### src/rtl/ilv_pkg.sv
// Shared interleaver constants, QPP coefficients and FSM state type.
// Used by the read-side QPP address generator and the write-side index generator.
package ilv_pkg;

  localparam int unsigned AW      = 14;
  localparam int unsigned K_SMALL = 1056;
  localparam int unsigned K_LARGE = 6144;

  localparam int unsigned F1_SMALL = 17;
  localparam int unsigned F2_SMALL = 66;
  localparam int unsigned F1_LARGE = 263;
  localparam int unsigned F2_LARGE = 480;

  // g(0) = (f1 + f2) mod K, d = (2 * f2) mod K
  localparam int unsigned G0_SMALL = (F1_SMALL + F2_SMALL) % K_SMALL;
  localparam int unsigned D_SMALL  = (2 * F2_SMALL) % K_SMALL;
  localparam int unsigned G0_LARGE = (F1_LARGE + F2_LARGE) % K_LARGE;
  localparam int unsigned D_LARGE  = (2 * F2_LARGE) % K_LARGE;

  typedef enum logic [1:0] {
    IDLE  = 2'd0,
    RUN   = 2'd1,
    DONE1 = 2'd2,
    DONE2 = 2'd3
  } state_e;

  function automatic logic [AW-1:0] k_of(input logic sel);
    return sel ? AW'(K_LARGE) : AW'(K_SMALL);
  endfunction

  function automatic logic [AW-1:0] g0_of(input logic sel);
    return sel ? AW'(G0_LARGE) : AW'(G0_SMALL);
  endfunction

  function automatic logic [AW-1:0] d_of(input logic sel);
    return sel ? AW'(D_LARGE) : AW'(D_SMALL);
  endfunction

endpackage

### src/rtl/qpp_addr_gen_mod_add.sv
// Combinational (a + b) mod K for operands already below K: one conditional subtract.
module mod_add
  import ilv_pkg::*;
(
  input  logic [AW-1:0] a_i,
  input  logic [AW-1:0] b_i,
  input  logic [AW-1:0] kmod_i,
  output logic [AW-1:0] sum_o
);

  logic [AW:0] sum_c;
  logic [AW:0] wrap_c;

  assign sum_c  = {1'b0, a_i} + {1'b0, b_i};
  assign wrap_c = sum_c - {1'b0, kmod_i};

  always_comb begin
    sum_o = sum_c[AW-1:0];
    if (sum_c >= {1'b0, kmod_i}) sum_o = wrap_c[AW-1:0];
  end

endmodule

### src/rtl/qpp_addr_gen.sv
// QPP interleaver read-address generator: emits pi(i) = (f1*i + f2*i^2) mod K, i = 0..K-1,
// using the second-order difference recursion (adders only), with valid/ready handshake.
module qpp_addr_gen
  import ilv_pkg::*;
(
  input  logic          clock,
  input  logic          reset,
  input  logic          k,
  input  logic          start,
  input  logic          out_ready,
  output logic          out_valid,
  output logic [AW-1:0] addr,
  output logic [AW-1:0] idx,
  output logic          last,
  output logic          busy,
  output logic          done
);

  state_e        state_q;
  logic          kreg_q;
  logic [AW-1:0] pi_q;
  logic [AW-1:0] g_q;
  logic [AW-1:0] idx_q;
  logic          out_valid_q;
  logic          last_q;
  logic          busy_q;
  logic          done_q;

  logic [AW-1:0] kmod_c;
  logic [AW-1:0] kmax_c;
  logic [AW-1:0] d_c;
  logic [AW-1:0] pi_d;
  logic [AW-1:0] g_d;
  logic [AW-1:0] idx_d;
  logic          xfer_c;

  assign kmod_c = k_of(kreg_q);
  assign kmax_c = kmod_c - AW'(1);
  assign d_c    = d_of(kreg_q);
  assign idx_d  = idx_q + AW'(1);
  assign xfer_c = out_valid_q & out_ready;

  // pi(i+1) = pi(i) + g(i), g(i+1) = g(i) + d, both mod K
  mod_add u_pi_add (
    .a_i    (pi_q),
    .b_i    (g_q),
    .kmod_i (kmod_c),
    .sum_o  (pi_d)
  );

  mod_add u_g_add (
    .a_i    (g_q),
    .b_i    (d_c),
    .kmod_i (kmod_c),
    .sum_o  (g_d)
  );

  always_ff @(posedge clock or posedge reset) begin
    if (reset) begin
      state_q     <= IDLE;
      kreg_q      <= 1'b0;
      pi_q        <= '0;
      g_q         <= '0;
      idx_q       <= '0;
      out_valid_q <= 1'b0;
      last_q      <= 1'b0;
      busy_q      <= 1'b0;
      done_q      <= 1'b0;
    end else begin
      case (state_q)
        IDLE: begin
          done_q <= 1'b0;
          if (start) begin
            kreg_q      <= k;
            pi_q        <= '0;
            g_q         <= g0_of(k);
            idx_q       <= '0;
            last_q      <= 1'b0;
            out_valid_q <= 1'b1;
            busy_q      <= 1'b1;
            state_q     <= RUN;
          end
        end
        RUN: begin
          // Without a transfer every output holds; valid is never withdrawn.
          if (xfer_c) begin
            if (idx_q == kmax_c) begin
              out_valid_q <= 1'b0;
              last_q      <= 1'b0;
              done_q      <= 1'b1;
              state_q     <= DONE1;
            end else begin
              idx_q  <= idx_d;
              pi_q   <= pi_d;
              g_q    <= g_d;
              last_q <= (idx_d == kmax_c);
            end
          end
        end
        DONE1: begin
          done_q  <= 1'b0;
          state_q <= DONE2;
        end
        DONE2: begin
          busy_q  <= 1'b0;
          state_q <= IDLE;
        end
        default: begin
          out_valid_q <= 1'b0;
          last_q      <= 1'b0;
          busy_q      <= 1'b0;
          done_q      <= 1'b0;
          state_q     <= IDLE;
        end
      endcase
    end
  end

  assign out_valid = out_valid_q;
  assign addr      = pi_q;
  assign idx       = idx_q;
  assign last      = last_q;
  assign busy      = busy_q;
  assign done      = done_q;

endmodule
### config.mk
export PLATFORM = asap7
export DESIGN_NAME = qpp_addr_gen
export DESIGN_NICKNAME = d
export VERILOG_FILES = /design/src/rtl/ilv_pkg.sv /design/src/rtl/qpp_addr_gen_mod_add.sv /design/src/rtl/qpp_addr_gen.sv
export SDC_FILE = /design/constraint.sdc
export NUM_CORES = 1
export LEC_CHECK = 0
export ABC_AREA = 1
export BUFFER_PORTS_ARGS = -buffer_cell BUFx2_ASAP7_75t_R
export CAP_MARGIN = 30
export CORE_UTILIZATION = 56
export CORNER = TC
export CTS_CLUSTER_DIAMETER = 25
export DETAILED_ROUTE_END_ITERATION = 8
export HOLD_SLACK_MARGIN = 8.0
export PLACE_DENSITY = 0.79
export SLEW_MARGIN = 20
export SYNTH_ARGS = -nofsm -noshare
export SYNTH_HDL_FRONTEND = slang
export SYNTH_SLANG_ARGS = --single-unit
### constraint.sdc
# times in ps, capacitances in fF
create_clock -name clock -period 400 [get_ports clock]
set_input_delay 60 -clock clock [delete_from_list [all_inputs] [get_ports clock]]
set_output_delay 60 -clock clock [all_outputs]
set_load 1 [all_outputs]
== After elaboration in Yosys (flattened, before gate mapping) ==
Cells that the tools add are included.
Word-level totals
  flip-flop bits (word level): 49
  input port bits: 5
  output and inout port bits: 32
  word-level logic and storage cells: 71
Cells by class
  $add $sub $neg: 6
  order comparisons: 2
  equal/unequal tests: 9
  mux-type cells: 32
  bitwise logic cells: 1
  reduce and logical (&&, ||, !) cells: 12
Operators by type and width (number)
  $mux 14: 10
  $pmux 14 s2: 3
  $ge 15x13->1: 2
  $eq 14x14->1: 2
  $sub 14x13->14: 2
  $mux 10: 2
  $add 14x10->15: 1
  $add 14x14->15: 1
  $add 14x1->14 const B: 1
  $sub 13x1->14 const B: 1
  $mux 13: 1
  $reduce_and 3->1: 3
  $mux 1: 8
  $ne 2x2->1 const B: 4
  $pmux 1 s2: 4
  $pmux 2 s4: 1
  $reduce_and 4->1: 2
  $mux 2: 3
  $reduce_bool 2->1: 3
  $eq 2x2->1 const B: 2
  $reduce_and 2->1: 2
  $eq 2x1->1 const B: 1
  $logic_not 2->1: 1
  $reduce_or 2->1: 1
  $and 1x1->1: 1

== Logic depth before layout (Yosys ltp) ==
Gate-level depths: netlist of the first run.
  depth in word-level cells: 7
  mapped depth: 18
  depth with buffers taken out: 17

== Hierarchy ==
From an unflattened synthesis of the first run, not the netlist that was laid out.
Unflattened totals
  cells, all modules: 991
  area, all modules: 114.220 µm²
By module, submodules not included
  qpp_addr_gen: instances 1, cells each 306, area an instance 42.326 µm², seq. area each 18.575 µm²
  mod_add (u_g_add): instances 1, cells each 348, area an instance 36.640 µm², seq. area each 0.000 µm²
  mod_add (u_pi_add): instances 1, cells each 337, area an instance 35.254 µm², seq. area each 0.000 µm²

== Worst setup path before layout of the first run ==
No wires, ideal clock.
  path kind: reg2reg
  start: register kreg_q
  end: register g_q[9]
  setup time: 24.8 ps
  data arrival time: 430.9 ps
  data required time: 375.2 ps
  slack: -55.7 ps
  stages on the path, launching flop included: 16
  buffers on the path: 2
  period minus slack after synthesis: 455.7 ps
  cells stage by stage: DFFASRHQNx1 -> BUFx6f -> INVx2 -> BUFx2 -> FAx1 -> INVx1 -> OR3x1 -> INVx1 -> NAND2x1 -> OAI21x1 -> AOI21x1 -> OAI21x1 -> NAND2x2 -> AO21x1 -> NAND2x1 -> AOI21x1
Between the ends
  word-level cells in the longest chain between the ends: 7
  elaborated cells between the ends (all ways): 13
  those cells by class: add/sub: 3; order compare: 1; eq/ne: 2; mux: 6; reduce/logical: 1
Ends and longest elaborated chain
  from (decl): line qpp_addr_gen.sv:20  | logic kreg_q;
  from (signal assigned): line qpp_addr_gen.sv:74  | kreg_q <= k;
  $mux 10: line ilv_pkg.sv:36  | return sel ? AW'(D_LARGE) : AW'(D_SMALL);
  $add 14x10->15: line qpp_addr_gen_mod_add.sv:14  | assign sum_c = {1'b0, a_i} + {1'b0, b_i};
  $sub 14x13->14 / $ge 15x13->1 (equally long branches): line qpp_addr_gen_mod_add.sv:15, qpp_addr_gen_mod_add.sv:19
  $mux 14: line qpp_addr_gen_mod_add.sv:19  | if (sum_c >= {1'b0, kmod_i}) sum_o = wrap_c[AW-1:0];
  $mux 14: line qpp_addr_gen.sv:87  | if (idx_q == kmax_c) begin
  $mux 14: line qpp_addr_gen.sv:86  | if (xfer_c) begin
  $pmux 14 s2: line qpp_addr_gen.sv:70  | case (state_q)
  to (signal assigned): line qpp_addr_gen.sv:76  | g_q <= g0_of(k);
  to (signal assigned): line qpp_addr_gen.sv:95  | g_q <= g_d;
  to (decl): line qpp_addr_gen.sv:22  | logic [AW-1:0] g_q;
Parallel ways exist; a longest one is shown, timed or not. The select of a mux whose other input is x is not followed.
A chain may end at the register's enable or synchronous reset.

== Worst setup path in the final report of the first run ==
  start: register kreg_q
  end: register g_q[8]
The elaborated chain is that of the path after synthesis.

==> results of run 1 <==
==> worst max path at each step <==
stage               endpoint   start  slack [ps]  cells past startpoint
finish                g_q[8]  kreg_q         -45                     18
detailed placement    g_q[7]  kreg_q         -49                     17
global route          g_q[7]  g_q[2]         -61                     18
CTS                   g_q[7]  g_q[2]         -29                     18
global placement      g_q[7]  kreg_q         -38                     17
floorplan             g_q[9]  kreg_q         -43                     17
==> cells in the mapped netlist, drive strengths merged <==
cell type / number / area (um2)
INV: 86 / 3.99
NAND2: 83 / 7.61
NOR2: 70 / 6.53
OAI21: 51 / 5.95
DFFASRHQN: 48 / 18.2
AOI21: 46 / 5.37
XOR2: 39 / 6.28
AO21: 24 / 2.13
BUF: 19 / 1.91
AND2: 18 / 1.69
NAND3: 12 / 2.19
XNOR2: 12 / 1.97
AND3: 10 / 0.875
AO32: 10 / 1.17
OR3: 9 / 0.787
OAI22: 8 / 1.17
NOR3: 7 / 1.12
OA21: 7 / 0.714
OR2: 4 / 0.350
FA: 3 / 0.612
AND4: 2 / 0.204
AND5: 2 / 0.233
AOI211: 2 / 0.350
OR4: 2 / 0.204
OR5: 2 / 0.233
AOI22: 1 / 0.146
TIEHI: 1 / 0.0437
==> registers in the layout (all words and copies together) (netlist names) <==
signal / count
addr: 14
idx: 14
g_q: 13
state_q: 2
busy: 1
done: 1
kreg_q: 1
last: 1
out_valid: 1
==> critical path, stage by stage, from the launching register on <==
cell and delay (ps):
DFFASRHQNx1 65, BUFx6f 25, NAND2x2 12, NOR2x2 14, NAND3x2 24, OAI21x1 16, FAx1 55, INVx1 24
BUFx3 24, BUFx3 17, BUFx3 17, BUFx3 16, BUFx3 16, BUFx3 16, BUFx3 16, BUFx3 16
BUFx3 18, AND2x2 21, OAI21x1 12
==> repair_timing <==
| action | CTS | global route |
|---|---|---|
| endpoints found under the setup margin | 28 | 26 |
| resized for setup | 8 | 11 |
| pin swaps | 29 | 21 |
| setup buffers | 23 | 5 |
==> cell type report <==
class | count | area (um2) | share of cell area [%]
sequential | 48 | 18.2 | 19.5
clock buffer | 5 | 0.510 | 0.547
inverter | 86 | 4.04 | 4.33
timing repair buffer | 186 | 16.9 | 18.2
multi-input combinational | 424 | 48.6 | 52.1
tap | 82 | 2.39 | 2.56
clock inverter | 3 | 0.467 | 0.500
tie | 48 | 2.10 | 2.25
==> per-layer routing <==
layer / wire length (um) / track usage (%) / vias to the layer above / part of all wire [%]
M2: 517 / 22.0 / 3154 / 33
M1: - / - / 2244 / -
M3: 887 / 26.7 / 259 / 57
M6: 0 / 0 / 0 / 0
M7: 0 / 0 / - / 0
M5: 25 / 1.99 / 0 / 1.6
M4: 127 / 2.42 / 26 / 8.2
==> placed cells by master (no fill, tap or decap), types with 4 or more instances in the layout <==
| master | n |
|---|---|
| AND2x2 | 15 |
| AND3x1 | 10 |
| AO21x1 | 21 |
| AO32x1 | 10 |
| AOI21x1 | 46 |
| BUFx2 | 36 |
| BUFx3 | 130 |
| BUFx4 | 5 |
| BUFx6f | 18 |
| DFFASRHQNx1 | 48 |
| INVx1 | 71 |
| INVx2 | 13 |
| NAND2x1 | 69 |
| NAND2x2 | 14 |
| NAND3x1 | 10 |
| NOR2x1 | 60 |
| NOR2x2 | 10 |
| NOR3x1 | 7 |
| OA21x2 | 7 |
| OAI21x1 | 51 |
| OAI22x1 | 8 |
| OR2x2 | 4 |
| OR3x1 | 9 |
| TIEHIx1 | 48 |
| XNOR2x2 | 9 |
| XOR2x2 | 37 |
==> per-stage QoR <==
step	hold slack, ps	worst slack, ps	area [um2]
finish	19.3	-44.9	93.2
global route	16.0	-60.8	93.2
CTS	17.3	-29.4	92.2
detailed placement	59.8	-49.5	88.7
global placement	58.1	-38.1	88.7
floorplan	55.8	-43.0	74.2
==> logic make-up (layout without fill, tap and decap cells) <==
group | after synthesis | in the layout | share of synthesized area (%)
AO/OA/AOI/OAI | 149 | 149 | 23.6
AND/OR/NAND/NOR | 221 | 221 | 30.6
XOR/XNOR | 51 | 51 | 11.5
other | 1 | 48 | 0.0607
flip-flops | 48 | 48 | 25.3
adder cells (fa/ha/maj) | 3 | 3 | 0.850
buffers and inverters | 105 | 280 | 8.20
==> impl_metrics.py, run 1 <==
metrics = {
    "status": {
        "status": "finished with violations",
        "violations": "negative setup slack",
    },
    "cts": {
        "numCtsBuffers": 5,
        "holdBufCountCts": 0,
        "ctsRootBufferMaster": "BUFx4",
        "clock_latency_ps": 61,
        "clkTransAtPathRegs_ps": 31,
        "clockBufferDepth": 2,
        "cts_max_level": 2,
        "clock-sinks": 48,
        "cts_tree": "done",
    },
    "routing": {
        "wirelength_mm": 1.56,
        "dr.pass1.iters": 4,
        "dr_total_vias": 5683,
        "drc": 0,
        "drtIter0Drc": 76,
        "wl_per_cell_um": 1.77,
        "ant_nets": 0,
        "vias_per_cell": 6.44,
    },
    "global_route": {
        "first_global_vias": 5676,
        "grt_first_pass_wirelength_mm": 2.56,
        "grt_max_degree": 49,
        "grtUsageTotal_pct": 11.1,
        "gr-total-overflow": 0,
    },
    "setup_path": {
        "crit_path_start_kind": "register",
        "required_ps": 443,
        "rrSetupSlack_ps": -45,
        "reg2reg_to": "g_q[8]",
        "worst_ep_arrival_time_ps": 488,
        "critPathKind": "register to register",
        "reg2reg_depth": 18,
        "cp_max_fo": 4,
        "crit_path_end_kind": "register",
        "r2r_start": "kreg_q",
    },
    "floorplan": {
        "fp.dieH_um": 13.3,
        "start_util_pct": 57.6,
        "die-area_um2": 178,
        "core_area_um2": 125,
        "pin_count": 37,
        "rows": 41,
        "die_w_um": 13.3,
    },
    "timing": {
        "rsz0062_at_grt": "true",
        "finClkSkew_ps": 4.40,
        "fmax_ghz": 2.25,
        "fin_crit_sh_pct": 111,
        "finalSetupViolCount": 18,
        "final_max_slew_viol_count": 0,
        "worst_slew_pin_slew_ps": 228,
        "hold_violations": 0,
        "period_needed_ps": 445,
        "finalWorstSetupSlack_ps": -44.9,
        "tns_ps": -682,
        "slew_headroom_pct": 28.8,
    },
    "layout": {
        "fill_cells": 610,
        "drive_gt1_share_pct": 39.1,
        "final_core_util_pct": 74.6,
        "nNetsFinal": 807,
        "stdcell_count": 882,
        "area_delta_synth_final_pct": 29.5,
        "antenna_cells": 0,
    },
    "yosys": {
        "netlist_instances": 578,
        "syn_avg_cell_area_um2": 0.125,
        "ys_warn_count": 1,
        "synth.cell_area_um2": 72.0,
        "ys_seq_elements": 48,
        "synthDistinctLibCells": 39,
        "yosysSeqAreaShare_pct": 25.3,
    },
    "worst_hold_path": {
        "hp-class": "input pin to register",
        "hp-start": "k",
        "hold_depth": 2,
        "min_to": "kreg_q",
    },
    "place": {
        "placed_cells": 846,
        "dp.final_hpwl_mm": 1.23,
        "gp_congestion": 0.550,
        "port-buffer-count": 36,
    },
    "flow_run": {
        "drv_cap": 0,
    },
}
Power of run 1 is left out: the tool's default activity adds up to more than one toggle a clock period on the data nets, which glitch-free logic cannot reach.
==> run 2, diff against run 1 <==
--- a/config.mk
+++ b/config.mk
@@ -8,13 +8,15 @@
 export ABC_AREA = 1
 export BUFFER_PORTS_ARGS = -buffer_cell BUFx2_ASAP7_75t_R
 export CAP_MARGIN = 30
-export CORE_UTILIZATION = 56
+export CORE_UTILIZATION = 57
 export CORNER = TC
 export CTS_CLUSTER_DIAMETER = 25
 export DETAILED_ROUTE_END_ITERATION = 8
 export HOLD_SLACK_MARGIN = 8.0
-export PLACE_DENSITY = 0.79
+export PLACE_DENSITY = 0.8
 export SLEW_MARGIN = 20
 export SYNTH_ARGS = -nofsm -noshare
 export SYNTH_HDL_FRONTEND = slang
+export SYNTH_HIERARCHICAL = 1
+export SYNTH_MINIMUM_KEEP_SIZE = 0
 export SYNTH_SLANG_ARGS = --single-unit
==> impl_metrics.py, run 2 <==
metrics = {
    "yosys": {
        "ys_seq_elements": 49,
        "syn_avg_cell_area_um2": 0.115,
        "netlist_instances": 991,
        "synth.cell_area_um2": 114,
        "ys_async_sr_fraction_pct": 100,
        "synth_area_leaders": "DFFASRHQNx1 (16%), OAI21x1 (15%), NAND2x1 (13%)",
        "ys.flop_type": "DFFASRHQNx1",
        "yosysTopAreaCell": "DFFASRHQNx1",
        "netlist_top_cells_count": "INVx1 (169), NAND2x1 (167), OAI21x1 (149)",
        "synth_most_common_cell": "INVx1",
        "ys_warn_count": 34,
        "yosys.area.top_type_share_pct": 16.3,
        "yosysSeqAreaShare_pct": 16.3,
        "synthDistinctLibCells": 36,
    },
    "cts": {
        "numCtsBuffers": 5,
        "ctsRootBufferMaster": "BUFx4",
        "clock-sinks": 49,
        "cts_max_level": 2,
        "clock_latency_ps": 64,
        "clockBufferDepth": 2,
        "cts_tree": "done",
        "clkTransAtPathRegs_ps": 35,
    },
    "timing": {
        "finalWorstSetupSlack_ps": -84.8,
        "fin_crit_sh_pct": 121,
        "finalSetupViolCount": 28,
        "worst_slew_pin_slew_ps": 103,
        "rsz0062_at_grt": "true",
        "final_max_slew_viol_count": 0,
        "slew_headroom_pct": 67.7,
        "hold_violations": 0,
        "tns_ps": -2089,
        "whs_ps": 20.3,
        "period_needed_ps": 485,
        "finClkSkew_ps": 6.68,
        "fmax_ghz": 2.06,
    },
    "layout": {
        "stdcell_count": 1551,
        "antenna_cells": 0,
        "multi_input_area_um2": 86.5,
        "drive_gt1_share_pct": 39.7,
        "area_delta_synth_final_pct": 34.7,
        "layout_commonest_cell": "BUFx3",
        "nNetsFinal": 1457,
        "regArea_um2": 18.6,
        "fill_cells": 822,
        "layout_common_cells": "BUFx3 (285), NAND2x1 (152), OAI21x1 (149)",
    },
    "floorplan": {
        "core_area_um2": 198,
        "rows": 52,
        "start_util_pct": 57.7,
        "pin_count": 37,
        "die-area_um2": 261,
        "die_w_um": 16.2,
        "fp.dieH_um": 16.2,
    },
    "routing": {
        "wirelength_mm": 2.62,
        "drc": 0,
        "dr.pass1.iters": 4,
        "dr_total_vias": 9580,
        "vias_per_cell": 6.18,
        "drtIter0Drc": 126,
        "wl_per_cell_um": 1.69,
        "ant_nets": 0,
    },
    "global_route": {
        "grtUsageTotal_pct": 11.6,
        "grt_max_degree": 50,
        "first_global_vias": 9105,
        "gr-total-overflow": 0,
        "grt_first_pass_wirelength_mm": 4.07,
    },
    "place": {
        "placed_cells": 1491,
        "gp_congestion": 0.558,
        "post-place-ws_ps": -83.8,
        "dp.final_hpwl_mm": 1.97,
        "port-buffer-count": 36,
    },
    "setup_path": {
        "r2r_start": "kreg_q",
        "crit_path_end_kind": "register",
        "setup.worst_path.start": "kreg_q",
        "crit_path_start_kind": "register",
        "critPathKind": "register to register",
        "cp_max_fo": 6,
        "worst_ep_arrival_time_ps": 529,
        "required_ps": 444,
    },
    "status": {
        "status": "finished with violations",
        "violations": "negative setup slack",
    },
    "worst_hold_path": {
        "hp-class": "input pin to asynchronous set/reset pin",
    },
    "flow_run": {
        "drv_cap": 0,
    },
}
run 2: critical path: stages, from the launching register on:
cell and delay (ps):
DFFASRHQNx1 78, BUFx6f 31, INVx4 12, NAND2x2 11, AOI21x1 25, INVx1 22, BUFx3 25, OAI21x1 10
AOI21x1 19, NAND3x1 27, NAND3x1 18, NAND2x1 18, NOR2x1 19, NAND2x1 19, AOI21x1 18, NOR2x2 26
BUFx6f 30, NAND2x2 11, OAI21x1 9, AOI21x1 14, OAI21x1 15
run 2: final cells by class:
class,instances,area share (%)
Multi-Input combinational cell,745,56.3
Timing Repair Buffer,343,20.0
Sequential cell,49,12.1
Clock inverter,3,0.332
Inverter,179,5.49
Clock buffer,5,0.332
Tap cell,104,1.97
Tie cell,122,3.47
Timing Repair inverter,1,0.0569
run 2: kinds of logic (layout without fill, tap and decap cells):
| kind of cell | after synthesis | after routing | synth area share, % |
|---|---|---|---|
| AND/OR/NAND/NOR | 384 | 384 | 34.0 |
| AO/OA/AOI/OAI | 268 | 268 | 27.3 |
| buffers and inverters | 195 | 531 | 9.09 |
| XOR/XNOR | 83 | 83 | 11.7 |
| flip-flops | 49 | 49 | 16.3 |
| adder cells (fa/ha/maj) | 10 | 10 | 1.53 |
| other | 2 | 122 | 0.0766 |
run 2: timing repair:
| action | 4_1_cts | 5_1_grt |
|---|---|---|
| hold buffers | 0 | 1 |
| resized for setup | 34 | 11 |
| setup buffers | 34 | 14 |
| pin swaps | 57 | 47 |
| gates cloned | 1 | 1 |
| endpoints found under the setup margin | 28 | 28 |
| hold endpoints to repair | 0 | 11 |
run 2: path summary, 6_finish.rpt:
kind	to	slack [ps]	cells after the start
worst max-delay path	g_q[9]	-85	20
worst min-delay path	g_q[12]	20	3
worst max register to register	g_q[9]	-85	20
worst min register to register	g_q[13]	55	1
max in group asynchronous	idx[13]	277	5
min in group clock	out_valid	36	3
run 2: metal layers:
| metal | vias to the layer above | part of all wire, % | global-route usage [%] | wire, um |
|---|---|---|---|---|
| M1 | 3883 | - | - | - |
| M2 | 5236 | 34 | 24.2 | 884 |
| M3 | 436 | 58 | 28.0 | 1530 |
| M4 | 25 | 7.0 | 1.70 | 184 |
| M5 | 0 | 0.88 | 1.04 | 23 |
| M6 | 0 | 0 | 0 | 0 |
| M7 | - | 0 | 0 | 0 |
run 2: stage by stage:
step | cell area (um2) | utilization [%]
2_1_floorplan | 120 | -
3_3_place_gp | 146 | 73.9
3_5_place_dp | 146 | 73.9
4_1_cts | 152 | 76.6
5_1_grt | 154 | 77.7
6_report | 154 | 77.7
Power of run 2 is left out for the same reason.
==> run 3, diff against run 2 <==
--- a/config.mk
+++ b/config.mk
@@ -5,7 +5,6 @@
 export SDC_FILE = /design/constraint.sdc
 export NUM_CORES = 1
 export LEC_CHECK = 0
-export ABC_AREA = 1
 export BUFFER_PORTS_ARGS = -buffer_cell BUFx2_ASAP7_75t_R
 export CAP_MARGIN = 30
 export CORE_UTILIZATION = 57
==> impl_metrics.py, run 3 <==
metrics = {
    "place": {
        "gp_congestion": 0.596,
        "dp.final_hpwl_mm": 1.64,
        "placed_cells": 1190,
        "port-buffer-count": 36,
        "postPlaceCellArea_um2": 124,
    },
    "timing": {
        "fin_crit_sh_pct": 128,
        "period_needed_ps": 511,
        "finalWorstSetupSlack_ps": -111,
        "worst_slew_pin_slew_ps": 219,
        "rsz0062_at_grt": "true",
        "hold_violations": 0,
        "slew_headroom_pct": 31.6,
        "finalSetupViolCount": 22,
        "fmax_ghz": 1.96,
        "finClkSkew_ps": 5.02,
        "final_max_slew_viol_count": 0,
    },
    "setup_path": {
        "crit_path_start_kind": "register",
        "r2r_start": "kreg_q",
        "path_delay_family": "compound AO/OA/AOI/OAI gates",
        "critPathKind": "register to register",
        "worst_ep_arrival_time_ps": 555,
        "cpMaxStageDelayCell": "DFFASRHQNx1",
        "cp_num_buf_inv": 1,
        "max_stage_delay_ps": 82,
        "setup.worst_path.start": "kreg_q",
        "crit_chain": "INVx4 -> XNOR2x2 -> OR4x1 -> AO211x2 -> AND3x1 -> XNOR2x2 -> XNOR2x1 -> AO32x1 -> AO22x2 -> AO21x2 -> OA211x2 -> XOR2x2 -> AO22x2",
        "required_ps": 444,
        "crit_path_end_kind": "register",
        "cp_max_fo": 7,
    },
    "layout": {
        "stdcell_count": 1220,
        "layout_commonest_cell": "BUFx3",
        "final_area_um2": 128,
        "layout_common_cells": "BUFx3 (184), TIELOx1 (98), INVx1 (80)",
        "drive_gt1_share_pct": 45.7,
        "area_delta_synth_final_pct": 29.8,
        "nNetsFinal": 1134,
        "fill_cells": 888,
        "multi_input_area_um2": 74.0,
        "regArea_um2": 18.6,
        "antenna_cells": 0,
    },
    "routing": {
        "vias_per_cell": 6.69,
        "dr_total_vias": 8167,
        "ant_nets": 0,
        "drtIter0Drc": 163,
        "wirelength_mm": 2.05,
        "wl_per_cell_um": 1.68,
        "dr.pass1.iters": 4,
        "drc": 0,
    },
    "floorplan": {
        "die_w_um": 15.1,
        "start_util_pct": 58.0,
        "rows": 48,
        "fp.dieH_um": 15.1,
        "pin_count": 37,
        "die-area_um2": 229,
        "core_area_um2": 169,
    },
    "yosys": {
        "yosys.area.top_type_share_pct": 18.9,
        "ys_async_sr_fraction_pct": 100,
        "yosysTopAreaCell": "DFFASRHQNx1",
        "ys_seq_elements": 49,
        "yosysSeqAreaShare_pct": 18.9,
        "synthDistinctLibCells": 54,
        "netlist_top_cells_count": "INVx1 (87), XNOR2x2 (56), DFFASRHQNx1 (49)",
        "netlist_instances": 760,
        "ys.flop_type": "DFFASRHQNx1",
        "ys_warn_count": 34,
        "synth.cell_area_um2": 98.3,
        "synth_area_leaders": "DFFASRHQNx1 (19%), XNOR2x2 (9.1%), MAJx2 (4.8%)",
        "synth_most_common_cell": "INVx1",
        "syn_avg_cell_area_um2": 0.129,
    },
    "cts": {
        "clockBufferDepth": 2,
        "cts_tree": "done",
        "clock_latency_ps": 61,
        "holdBufCountCts": 0,
        "ctsRootBufferMaster": "BUFx4",
        "cts_max_level": 2,
        "clock-sinks": 49,
        "clkTransAtPathRegs_ps": 30,
        "numCtsBuffers": 5,
    },
    "global_route": {
        "grt_util_m3_pct": 24.0,
        "grt_max_degree": 50,
        "grt.busiest_layer": "M2",
        "grt_first_pass_wirelength_mm": 3.34,
        "grtUsageTotal_pct": 10.9,
        "gr-total-overflow": 0,
        "grtUsagem4_pct": 1.13,
        "grt_util_m2_pct": 25.5,
        "first_global_vias": 7541,
    },
    "worst_hold_path": {
        "hp-start": "out_ready",
        "hp-class": "input pin to register",
    },
    "status": {
        "violations": "negative setup slack",
        "status": "finished with violations",
    },
    "flow_run": {
        "drv_cap": 0,
    },
}
-- run 3: cell families after synthesis --
logic type,share of synthesized area [%]
other cells,0.0890
fa+ha+maj,6.50
buf+inv,6.45
simple gates,22.7
compound gates,27.6
xor+xnor,17.8
flops,18.9
-- run 3: layout make-up --
class                           count  share of cell area, %
Tie cell                          151                   5.18
Multi-Input combinational cell    595                   58.0
Tap cell                           96                   2.19
Timing Repair Buffer              234                   16.3
Clock inverter                      2                  0.160
Clock buffer                        6                  0.560
Inverter                           87                   3.09
Sequential cell                    49                   14.6
-- run 3: worst register-to-register path, stage delays in order (launching register included) --
cell and delay (ps):
DFFASRHQNx1 82, INVx4 24, XNOR2x2 41, OR4x1 43
AO211x2 31, AND3x1 20, XNOR2x2 37, XNOR2x1 25
AO32x1 34, AO22x2 31, AO21x2 32, OA211x2 39
XOR2x2 35, AO22x2 21
-- run 3: final timing paths --
path,to,slack [ps],depth (start not counted)
max,g_q[13],-111,13
min reg2reg,out_valid,56,1
max in group asynchronous,g_q[13],308,2
min,out_valid,32,3
max reg2reg,g_q[13],-111,13
min in group asynchronous,idx[8],47,2
-- run 3: per-stage QoR --
step	setup slack (ps)	TNS, ps	utilization, %	hold slack, ps
4_1_cts	-108	-2254	74.7	30.9
6_report	-111	-2228	75.3	32.3
3_3_place_gp	-113	-2176	73.1	56.5
5_1_grt	-124	-2538	75.3	30.8
3_5_place_dp	-121	-2304	73.1	57.3
2_1_floorplan	-207	-3452	-	55.1
-- run 3: metal layers --
layer,part of all wire (%),wire length [um],vias to the layer above
M1,-,-,3244
M2,37,762,4449
M3,53,1090,431
M4,8.2,168,43
M5,1.4,28,0
M6,0,0,0
M7,0,0,-
-- run 3: what timing repair did --
item,CTS,global route
setup buffers,14,7
setup endpoints to repair,22,22
pin swaps,39,30
gates resized for setup,10,9
gates cloned,0,1
Power of run 3 is left out for the same reason.
